## src/rtl/ahb_mst.sv

```systemverilog
// -----------------------------------------------------------------------------
// ahb_mst -- AHB-Lite single-transfer bus initiator.
//
// Turns a simple request/response handshake from a local requester into
// NONSEQ/SINGLE AHB transfers with non-overlapped address and data phases.
// Handles wait states and ERROR responses. Requests with an illegal size or
// misaligned address are rejected locally without any bus activity.
//
// Optional feature (compile-time macro AHB_MST_TIMEOUT_EN):
//   When defined, a tmo_w-bit wait-state counter aborts a transfer that sees
//   hready low for too long and reports it as an error. When undefined, no
//   counter is built and the initiator waits indefinitely for hready.
//
// Parameters:
//   tmo_w     width of the hready timeout counter (timeout build only)
//
// Ports:
//   hclk      clock
//   hreset    synchronous active-high reset
//   req       transfer request, held with its fields until req_ack
//   req_ack   request accepted this cycle (req while idle)
//   addr      byte address of the request
//   we        1 = write, 0 = read
//   wd        write data, lane-placed by the requester
//   size      hsize encoding (0 byte, 1 halfword, 2 word)
//   resp_vld  one-cycle completion pulse
//   rd        read data, holds until the next read completes
//   err       error flag, qualified by resp_vld
//   busy      a transfer is in progress
//   haddr, htrans, hwrite, hsize, hburst, hwdata   AHB master outputs
//   hrdata, hresp, hready                          AHB slave responses
// -----------------------------------------------------------------------------
module ahb_mst #(
    parameter int tmo_w = 8
) (
    input  logic        hclk,
    input  logic        hreset,
    input  logic        req,
    output logic        req_ack,
    input  logic [31:0] addr,
    input  logic        we,
    input  logic [31:0] wd,
    input  logic [2:0]  size,
    output logic        resp_vld,
    output logic [31:0] rd,
    output logic        err,
    output logic        busy,
    output logic [31:0] haddr,
    output logic [1:0]  htrans,
    output logic        hwrite,
    output logic [2:0]  hsize,
    output logic [2:0]  hburst,
    output logic [31:0] hwdata,
    input  logic [31:0] hrdata,
    input  logic [1:0]  hresp,
    input  logic        hready
);

    typedef enum logic [1:0] {
        IDLE,
        ADDR,
        DATA,
        LERR
    } state_e;

    localparam logic [1:0] HTRANS_IDLE   = 2'b00;
    localparam logic [1:0] HTRANS_NONSEQ = 2'b10;

    // A zero-width counter is meaningless; catch a bad override at elaboration.
    if (tmo_w < 1) begin : g_tmo_w_check
        $error("ahb_mst: tmo_w must be at least 1");
    end

    state_e      state_q, state_d;
    logic [1:0]  htrans_q, htrans_d;
    logic [31:0] haddr_q, haddr_d;
    logic        hwrite_q, hwrite_d;
    logic [2:0]  hsize_q, hsize_d;
    logic [31:0] hwdata_q, hwdata_d;
    logic        resp_vld_q, resp_vld_d;
    logic        err_q, err_d;
    logic [31:0] rd_q, rd_d;

    logic        illegal;
    logic        tmo_hit;

    // Size above word, or an address not aligned to the transfer size.
    assign illegal = (size > 3'd2)
                   || ((size == 3'd1) && addr[0])
                   || ((size == 3'd2) && (addr[1:0] != 2'b00));

`ifdef AHB_MST_TIMEOUT_EN
    logic [tmo_w-1:0] tmo_q, tmo_d;

    // Held at zero while idle, so entry to ADDR always starts from zero and
    // completion or abort (both return to IDLE) clears it.
    always_comb begin
        tmo_d = tmo_q;
        if (state_q == IDLE) begin
            tmo_d = '0;
        end else if (((state_q == ADDR) || (state_q == DATA)) && !hready) begin
            tmo_d = tmo_q + 1'b1;
        end
    end

    assign tmo_hit = !hready && (tmo_q == {tmo_w{1'b1}});

    always_ff @(posedge hclk) begin
        if (hreset) begin
            tmo_q <= '0;
        end else begin
            tmo_q <= tmo_d;
        end
    end
`else
    assign tmo_hit = 1'b0;
`endif

    // NOTE: every signal assigned below gets a default first, so no path
    // through the case leaves one unassigned and no latch is inferred.
    always_comb begin
        state_d    = state_q;
        htrans_d   = htrans_q;
        haddr_d    = haddr_q;
        hwrite_d   = hwrite_q;
        hsize_d    = hsize_q;
        hwdata_d   = hwdata_q;
        resp_vld_d = 1'b0;
        err_d      = err_q;
        rd_d       = rd_q;

        unique case (state_q)
            IDLE: begin
                if (req) begin
                    if (illegal) begin
                        state_d = LERR;
                    end else begin
                        state_d  = ADDR;
                        htrans_d = HTRANS_NONSEQ;
                        haddr_d  = addr;
                        hwrite_d = we;
                        hsize_d  = size;
                        hwdata_d = wd;
                    end
                end
            end
            ADDR: begin
                if (tmo_hit) begin
                    state_d    = IDLE;
                    htrans_d   = HTRANS_IDLE;
                    resp_vld_d = 1'b1;
                    err_d      = 1'b1;
                end else if (hready) begin
                    state_d  = DATA;
                    htrans_d = HTRANS_IDLE;
                end
            end
            DATA: begin
                if (tmo_hit) begin
                    state_d    = IDLE;
                    resp_vld_d = 1'b1;
                    err_d      = 1'b1;
                end else if (hready) begin
                    // An ERROR response's first (hready low) cycle lands in
                    // the hold branch; only the hready-high cycle completes.
                    state_d    = IDLE;
                    resp_vld_d = 1'b1;
                    err_d      = (hresp != 2'b00);
                    if (!hwrite_q) begin
                        rd_d = hrdata;
                    end
                end
            end
            LERR: begin
                state_d    = IDLE;
                resp_vld_d = 1'b1;
                err_d      = 1'b1;
            end
            default: begin
                state_d = IDLE;
            end
        endcase
    end

    // NOTE: state registers use non-blocking assignments so every register
    // samples the values from before this edge, independent of statement order.
    always_ff @(posedge hclk) begin
        if (hreset) begin
            state_q    <= IDLE;
            htrans_q   <= HTRANS_IDLE;
            haddr_q    <= '0;
            hwrite_q   <= 1'b0;
            hsize_q    <= '0;
            hwdata_q   <= '0;
            resp_vld_q <= 1'b0;
            err_q      <= 1'b0;
            rd_q       <= '0;
        end else begin
            state_q    <= state_d;
            htrans_q   <= htrans_d;
            haddr_q    <= haddr_d;
            hwrite_q   <= hwrite_d;
            hsize_q    <= hsize_d;
            hwdata_q   <= hwdata_d;
            resp_vld_q <= resp_vld_d;
            err_q      <= err_d;
            rd_q       <= rd_d;
        end
    end

    assign req_ack  = req && (state_q == IDLE);
    assign busy     = (state_q != IDLE);
    assign htrans   = htrans_q;
    assign haddr    = haddr_q;
    assign hwrite   = hwrite_q;
    assign hsize    = hsize_q;
    assign hburst   = 3'b000;
    assign hwdata   = hwdata_q;
    assign resp_vld = resp_vld_q;
    assign err      = err_q;
    assign rd       = rd_q;

endmodule

```

## config.mk

```make
export PLATFORM = asap7
export DESIGN_NAME = ahb_mst
export DESIGN_NICKNAME = d
export VERILOG_FILES = /design/src/rtl/ahb_mst.sv
export SDC_FILE = /design/constraint.sdc
export NUM_CORES = 1
export LEC_CHECK = 0
export ABC_AREA = 1
export ABC_CLOCK_PERIOD_IN_PS = 220
export BUFFER_PORTS_ARGS = -buffer_cell BUFx4_ASAP7_75t_R
export CORE_MARGIN = 1
export CORE_UTILIZATION = 35
export CORNER = TC
export CTS_CLUSTER_SIZE = 30
export DETAILED_ROUTE_END_ITERATION = 10
export SYNTH_ARGS = -nofsm -noshare
export SYNTH_HDL_FRONTEND = slang
export SYNTH_SLANG_ARGS = --single-unit
```

## constraint.sdc

```tcl
# times in ps, capacitances in fF
create_clock -name hclk -period 220 [get_ports hclk]
set_input_delay 22 -clock hclk [delete_from_list [all_inputs] [get_ports hclk]]
set_output_delay 22 -clock hclk [all_outputs]
set_load 2 [all_outputs]
```

==> After elaboration in Yosys (flattened, before gate mapping) <==
Index checks and enable logic that the tools add are counted.
{ "word_totals": {"register_bits": 106, "input_bits": 106, "out_inout_bits": 109, "wordCells": 49} }
{ "classes": {"order_cmp": 1, "n_eq_ne": 9, "n_mux": 12, "bitwise_logic": 2, "n_reduce_logical": 16} }
{ "op_table": {"columns": ["cell", "n"], "rows": [
  ["$mux W2", 6],
  ["$reduce_bool A2 Y1", 5],
  ["$reduce_and A3 Y1", 3],
  ["$ne A2 B2 Y1 const B", 4],
  ["$pmux W2 S4", 1],
  ["$eq A2 B2 Y1 const B", 2],
  ["$pmux W1 S2", 2],
  ["$pmux W2 S2", 1],
  ["$reduce_and A4 Y1", 1],
  ["$eq A3 B1 Y1 const B", 1],
  ["$eq A3 B2 Y1 const B", 1],
  ["$gt A3 B2 Y1 const B", 1],
  ["$logic_and A1 B1 Y1", 3],
  ["$eq A2 B1 Y1 const B", 1],
  ["$logic_not A2 Y1", 1],
  ["$logic_or A1 B1 Y1", 2],
  ["$mux W1", 2],
  ["$not A1 Y1", 2],
  ["$reduce_and A2 Y1", 1]
]} }

==> Depth between registers and ports, before layout <==
{ "logic_depth": {"word_depth": 7, "mapped_depth": 9, "mapped_depth_nobuf": 5} }

==> Worst setup path after synthesis <==
Ideal clock, no wire load.
{ "synth_path": {"kind": "flip-flop to flip-flop", "startpoint": "register state_q[0]", "endpoint": "register rd_q[12] (netlist: rd[12])", "setup_time_ps": 21.0, "arrival_time_ps": 216.2, "required_time_ps": 199.0, "path_slack_ps": -17.2, "stages_incl_launch_ff": 8, "path_buffers": 2, "synth_period_minus_slack_ps": 237.2, "path_cell_list": "DFFHQNx1 INVx1 NOR2x1 AND3x1 BUFx3 BUFx4f OAI21x1 AOI21x1"} }
{ "synth_via": {"elab_chain_cells": 2} }
{ "synth_lines": {"columns": ["element", "line_no", "source"], "rows": [
  ["start, declared", "74", "state_e state_q, state_d;"],
  ["start signal, assigned", "199", "state_q <= state_d;"],
  ["$eq A2 B2 Y1", "132", "unique case (state_q)"],
  ["$reduce_and A3 Y1 (no source line)", null, null],
  ["end signal, assigned", "207", "rd_q <= rd_d;"],
  ["end, declared", "82", "logic [31:0] rd_q, rd_d;"]
]} }
Every way passes these cells.
A chain may end at the register's enable or synchronous reset.

==> Final worst setup path <==
{ "layout_path": {"startpoint": "register state_q[0]", "endpoint": "register rd_q[15] (netlist: rd[15])"} }
The elaborated chain is that of the path after synthesis.

==> impl_summary.log <==
[metrics] final clock skew: approximately 4.3 ps
[metrics] Worst Tran Pin Value: 114 ps
[metrics] combined area of all synthesized cells: 78.7 um^2
[metrics] library cell used as clock root buffer: BUFx4_ASAP7_75t_R
[metrics] data arrival time at the worst-slack endpoint: roughly 290 ps
[metrics] data required time of the critical path: 273 ps
[metrics] average via count per standard cell: between 5 and 6
[metrics] class of the tightest hold or removal check: in -> reg
[metrics] post-synth top area cell: DFFHQNx1_ASAP7_75t_R
[metrics] leading post-synthesis cells by cell area: DFFHQNx1_ASAP7_75t_R, AOI21x1_ASAP7_75t_R, OAI21x1_ASAP7_75t_R
[metrics] MaxCap Viol Count: 0
[metrics] filler instances: 1073
[metrics] Comb power frac: 0.331
[metrics] placed cell count: 903
[metrics] most used cells in the layout excluding fill and tap cells: BUFx4_ASAP7_75t_R, BUFx2_ASAP7_75t_R, INVx1_ASAP7_75t_R
[metrics] violated checks: setup timing
[metrics] sw power: 435 uW
[metrics] Chip Width: between 15 and 20 um
[metrics] global-route wire length before repair: about 3200 um
[metrics] count of distinct cell types in the synthesized netlist: 22
[metrics] M2 Routed Length: 774 um
[metrics] syn avg cell area: 0.132 um^2
[metrics] global route overflow: 0
[metrics] fraction of final layout cells sized beyond drive strength 1: 0.472
[metrics] TritonCTS clock tree: done
[metrics] sequential fraction of the synthesis area: 0.389
[metrics] initial cell density of the core: 0.354
[metrics] final hold violation count: 0
[metrics] crit share post-route: 1.08
[metrics] post-route antenna net violation count: 0
[metrics] share of synthesized registers carrying an async set or reset: 0
[metrics] later-pin clock latency in the skew report: around 66 ps
[metrics] DR top layer: M5
[metrics] wire length per cell after detailed routing: 1.85 um
[metrics] number of nets in the final layout: around 1100
[metrics] DP HPWL: 1420 um
[metrics] non-filler cells in the finished layout: approximately 1100
[metrics] internal power contribution: approximately 1.0 mW
[metrics] synthesized instance count: slightly below 600
[metrics] total power per unit cell area: 11600 nW/um^2
[metrics] P_leak: 129 nW
[metrics] switching portion of total power: 0.301
[metrics] row cnt: 55
[metrics] DRT Wirelength: 2080 um
[metrics] area fraction of the dominant cell type after synthesis: 0.389
[metrics] number of top-level design ports: 215
[metrics] worst slack after detailed placement: -16.2 ps
[metrics] count of final setup violators: 71
[metrics] leading cell type in the layout, fill and taps excluded: BUFx4_ASAP7_75t_R
[metrics] maximum number of pins on one net before global-route repair: 46
[metrics] area used by multi-input combinational logic: between 30 and 40 um^2
[metrics] setup ws final: -18.0 ps
[metrics] global placement routability congestion: 0.539
[metrics] area of the placeable core: roughly 220 um^2
[metrics] CTS clk-pin slew, worst paths: about 33 ps
[metrics] number of register bits inferred by synthesis: 105
[metrics] drt drc: 0
[metrics] M3 wirelength from detailed routing: between 1000 and 1500 um
[metrics] status: complete, but fails checks
[metrics] antenna diode count: 0
[metrics] total negative setup slack: -651 ps
[metrics] maximum clock rate: approximately 4200 MHz
[metrics] DR vias: 6623
[metrics] maximum level of the CTS H-tree: 3
[metrics] iteration-0 DRC count of the detailed router: 77
[metrics] total global-route track usage: 0.0865
[metrics] Die Y-Extent: approximately 17 um
[metrics] type of element launching the critical path: flop
[metrics] Primary FF master, synth: DFFHQNx1_ASAP7_75t_R
[metrics] Crit Path Category: reg -> reg
[metrics] buffers from clock root to sink, at most: 2
[metrics] count of yosys warnings during synthesis: 1
[metrics] DR pass1 iterations: 5
[metrics] CTS Buf Count: 9
[metrics] footprint of the flip-flops and latches: 30.6 um^2
[metrics] Max-slew headroom: 0.644
[metrics] max-slew violation count: 0
[metrics] VDD IR-drop max: 4.79 mV
[metrics] crit end category: flop
[metrics] input/output buffers: 210
[metrics] critical path peak fanout: 5
[metrics] via count of the first global-routing pass: 6810
[metrics] portion of total power attributed to the clock network: 0.244
[metrics] TritonCTS sink count: 105
[metrics] minimum clock period: 238 ps
[metrics] die outline area: 289 um^2
[metrics] DR WL M4: 184 um
[metrics] relative area change from synthesis to final layout: 58.7%
[metrics] setup repair after global routing missed its margin: true
[metrics] sequential cell fraction of total power: 0.425
[per-layer routing]
layer  track usage  up-vias
M6               0        0
M2           0.176     3469
M7               0        -
M5          0.0265        0
M3           0.184      336
M1               -     2706
M4          0.0342      112
[final timing paths]
| kind | startpoint | depth (start not counted) | slack [ps] | end |
|---|---|---|---|---|
| worst max-delay path | state_q[0]$_SDFFE_PP0P_ | 8 | -18 | rd[15]$_SDFFE_PP0P_ |
| worst min-delay path | addr[30] | 4 | 3 | haddr[30]$_SDFFE_PP0P_ |
| worst max register to register | state_q[0]$_SDFFE_PP0P_ | 8 | -18 | rd[15]$_SDFFE_PP0P_ |
| worst min register to register | hsize[2]$_SDFFE_PP0P_ | 1 | 54 | hsize[2]$_SDFFE_PP0P_ |
[final cells by class]
cell class / instances / area share
clock buffer: 14 / 0.0146
clock inverter: 2 / 0.00152
inverter: 145 / 0.0518
multi-input combinational: 293 / 0.296
sequential: 105 / 0.245
tap: 110 / 0.0257
tie: 4 / 0.00140
timing repair buffer: 454 / 0.364
[cells in the mapped netlist (2+ instances only)]
master / instances
BUFx3_ASAP7_75t_R: 11
OR3x1_ASAP7_75t_R: 2
NOR2x1_ASAP7_75t_R: 4
NAND2x1_ASAP7_75t_R: 3
INVx1_ASAP7_75t_R: 143
BUFx6f_ASAP7_75t_R: 6
AOI21x1_ASAP7_75t_R: 104
OAI21x1_ASAP7_75t_R: 102
BUFx2_ASAP7_75t_R: 29
AND3x1_ASAP7_75t_R: 2
NAND3x1_ASAP7_75t_R: 68
DFFHQNx1_ASAP7_75t_R: 105
BUFx4f_ASAP7_75t_R: 5
OA21x2_ASAP7_75t_R: 3
AO21x1_ASAP7_75t_R: 2
[kinds of logic (layout without fill, tap and decap cells)]
kind of cell           after synthesis  after routing  share of synthesized area
AO/OA/AOI/OAI                      212            212                      0.314
other                                1              4                   0.000556
flip-flops                         105            105                      0.389
AND/OR/NAND/NOR                     81             81                      0.155
buffers and inverters              197            615                      0.142
[power groups by stage]
stage	registers, mW	logic, mW	clock network [mW]
floorplan	0.639	0.225	0
global placement	0.640	0.359	0
detailed placement	0.640	0.362	0
CTS	0.614	0.454	0.359
global route	0.615	0.498	0.374
finish	0.614	0.478	0.353
[repair_timing]
| item | 4_1_cts | 5_1_grt |
|---|---|---|
| setup buffers | 11 | 5 |
| setup endpoints to repair | 101 | 101 |
| endpoints found under the hold margin | 100 | 8 |
| hold buffers | 176 | 8 |
| resized for setup | 43 | 36 |
| pin swaps | 9 | 14 |
| gates cloned | 4 | 5 |
[critical path, cell delays in order, from the launching register on]
cell,delay (ps)
DFFHQNx1_ASAP7_75t_R,67
BUFx3_ASAP7_75t_R,26
INVx2_ASAP7_75t_R,8
NOR2x1_ASAP7_75t_R,13
AND3x4_ASAP7_75t_R,35
BUFx6f_ASAP7_75t_R,24
BUFx12f_ASAP7_75t_R,19
OAI21x1_ASAP7_75t_R,12
AOI21x1_ASAP7_75t_R,18
[sequential cells by signal (all words and copies together), names as in the netlist]
register / flops
haddr: 32
hwdata: 32
rd: 32
hsize: 3
state_q: 2
err: 1
htrans: 1
hwrite: 1
resp_vld: 1
[stage by stage]
stage | area (um^2) | utilization | power [mW] | hold WS [ps]
detailed placement | 103 | 0.466 | 1.00 | 52.7
finish | 125 | 0.562 | 1.44 | 3.35
CTS | 122 | 0.549 | 1.43 | 0.0568
global route | 125 | 0.562 | 1.49 | 0.286
floorplan | 79.3 | - | 0.865 | 26.6
global placement | 103 | 0.466 | 0.999 | 52.4
(Power assumes the default switching activity.)
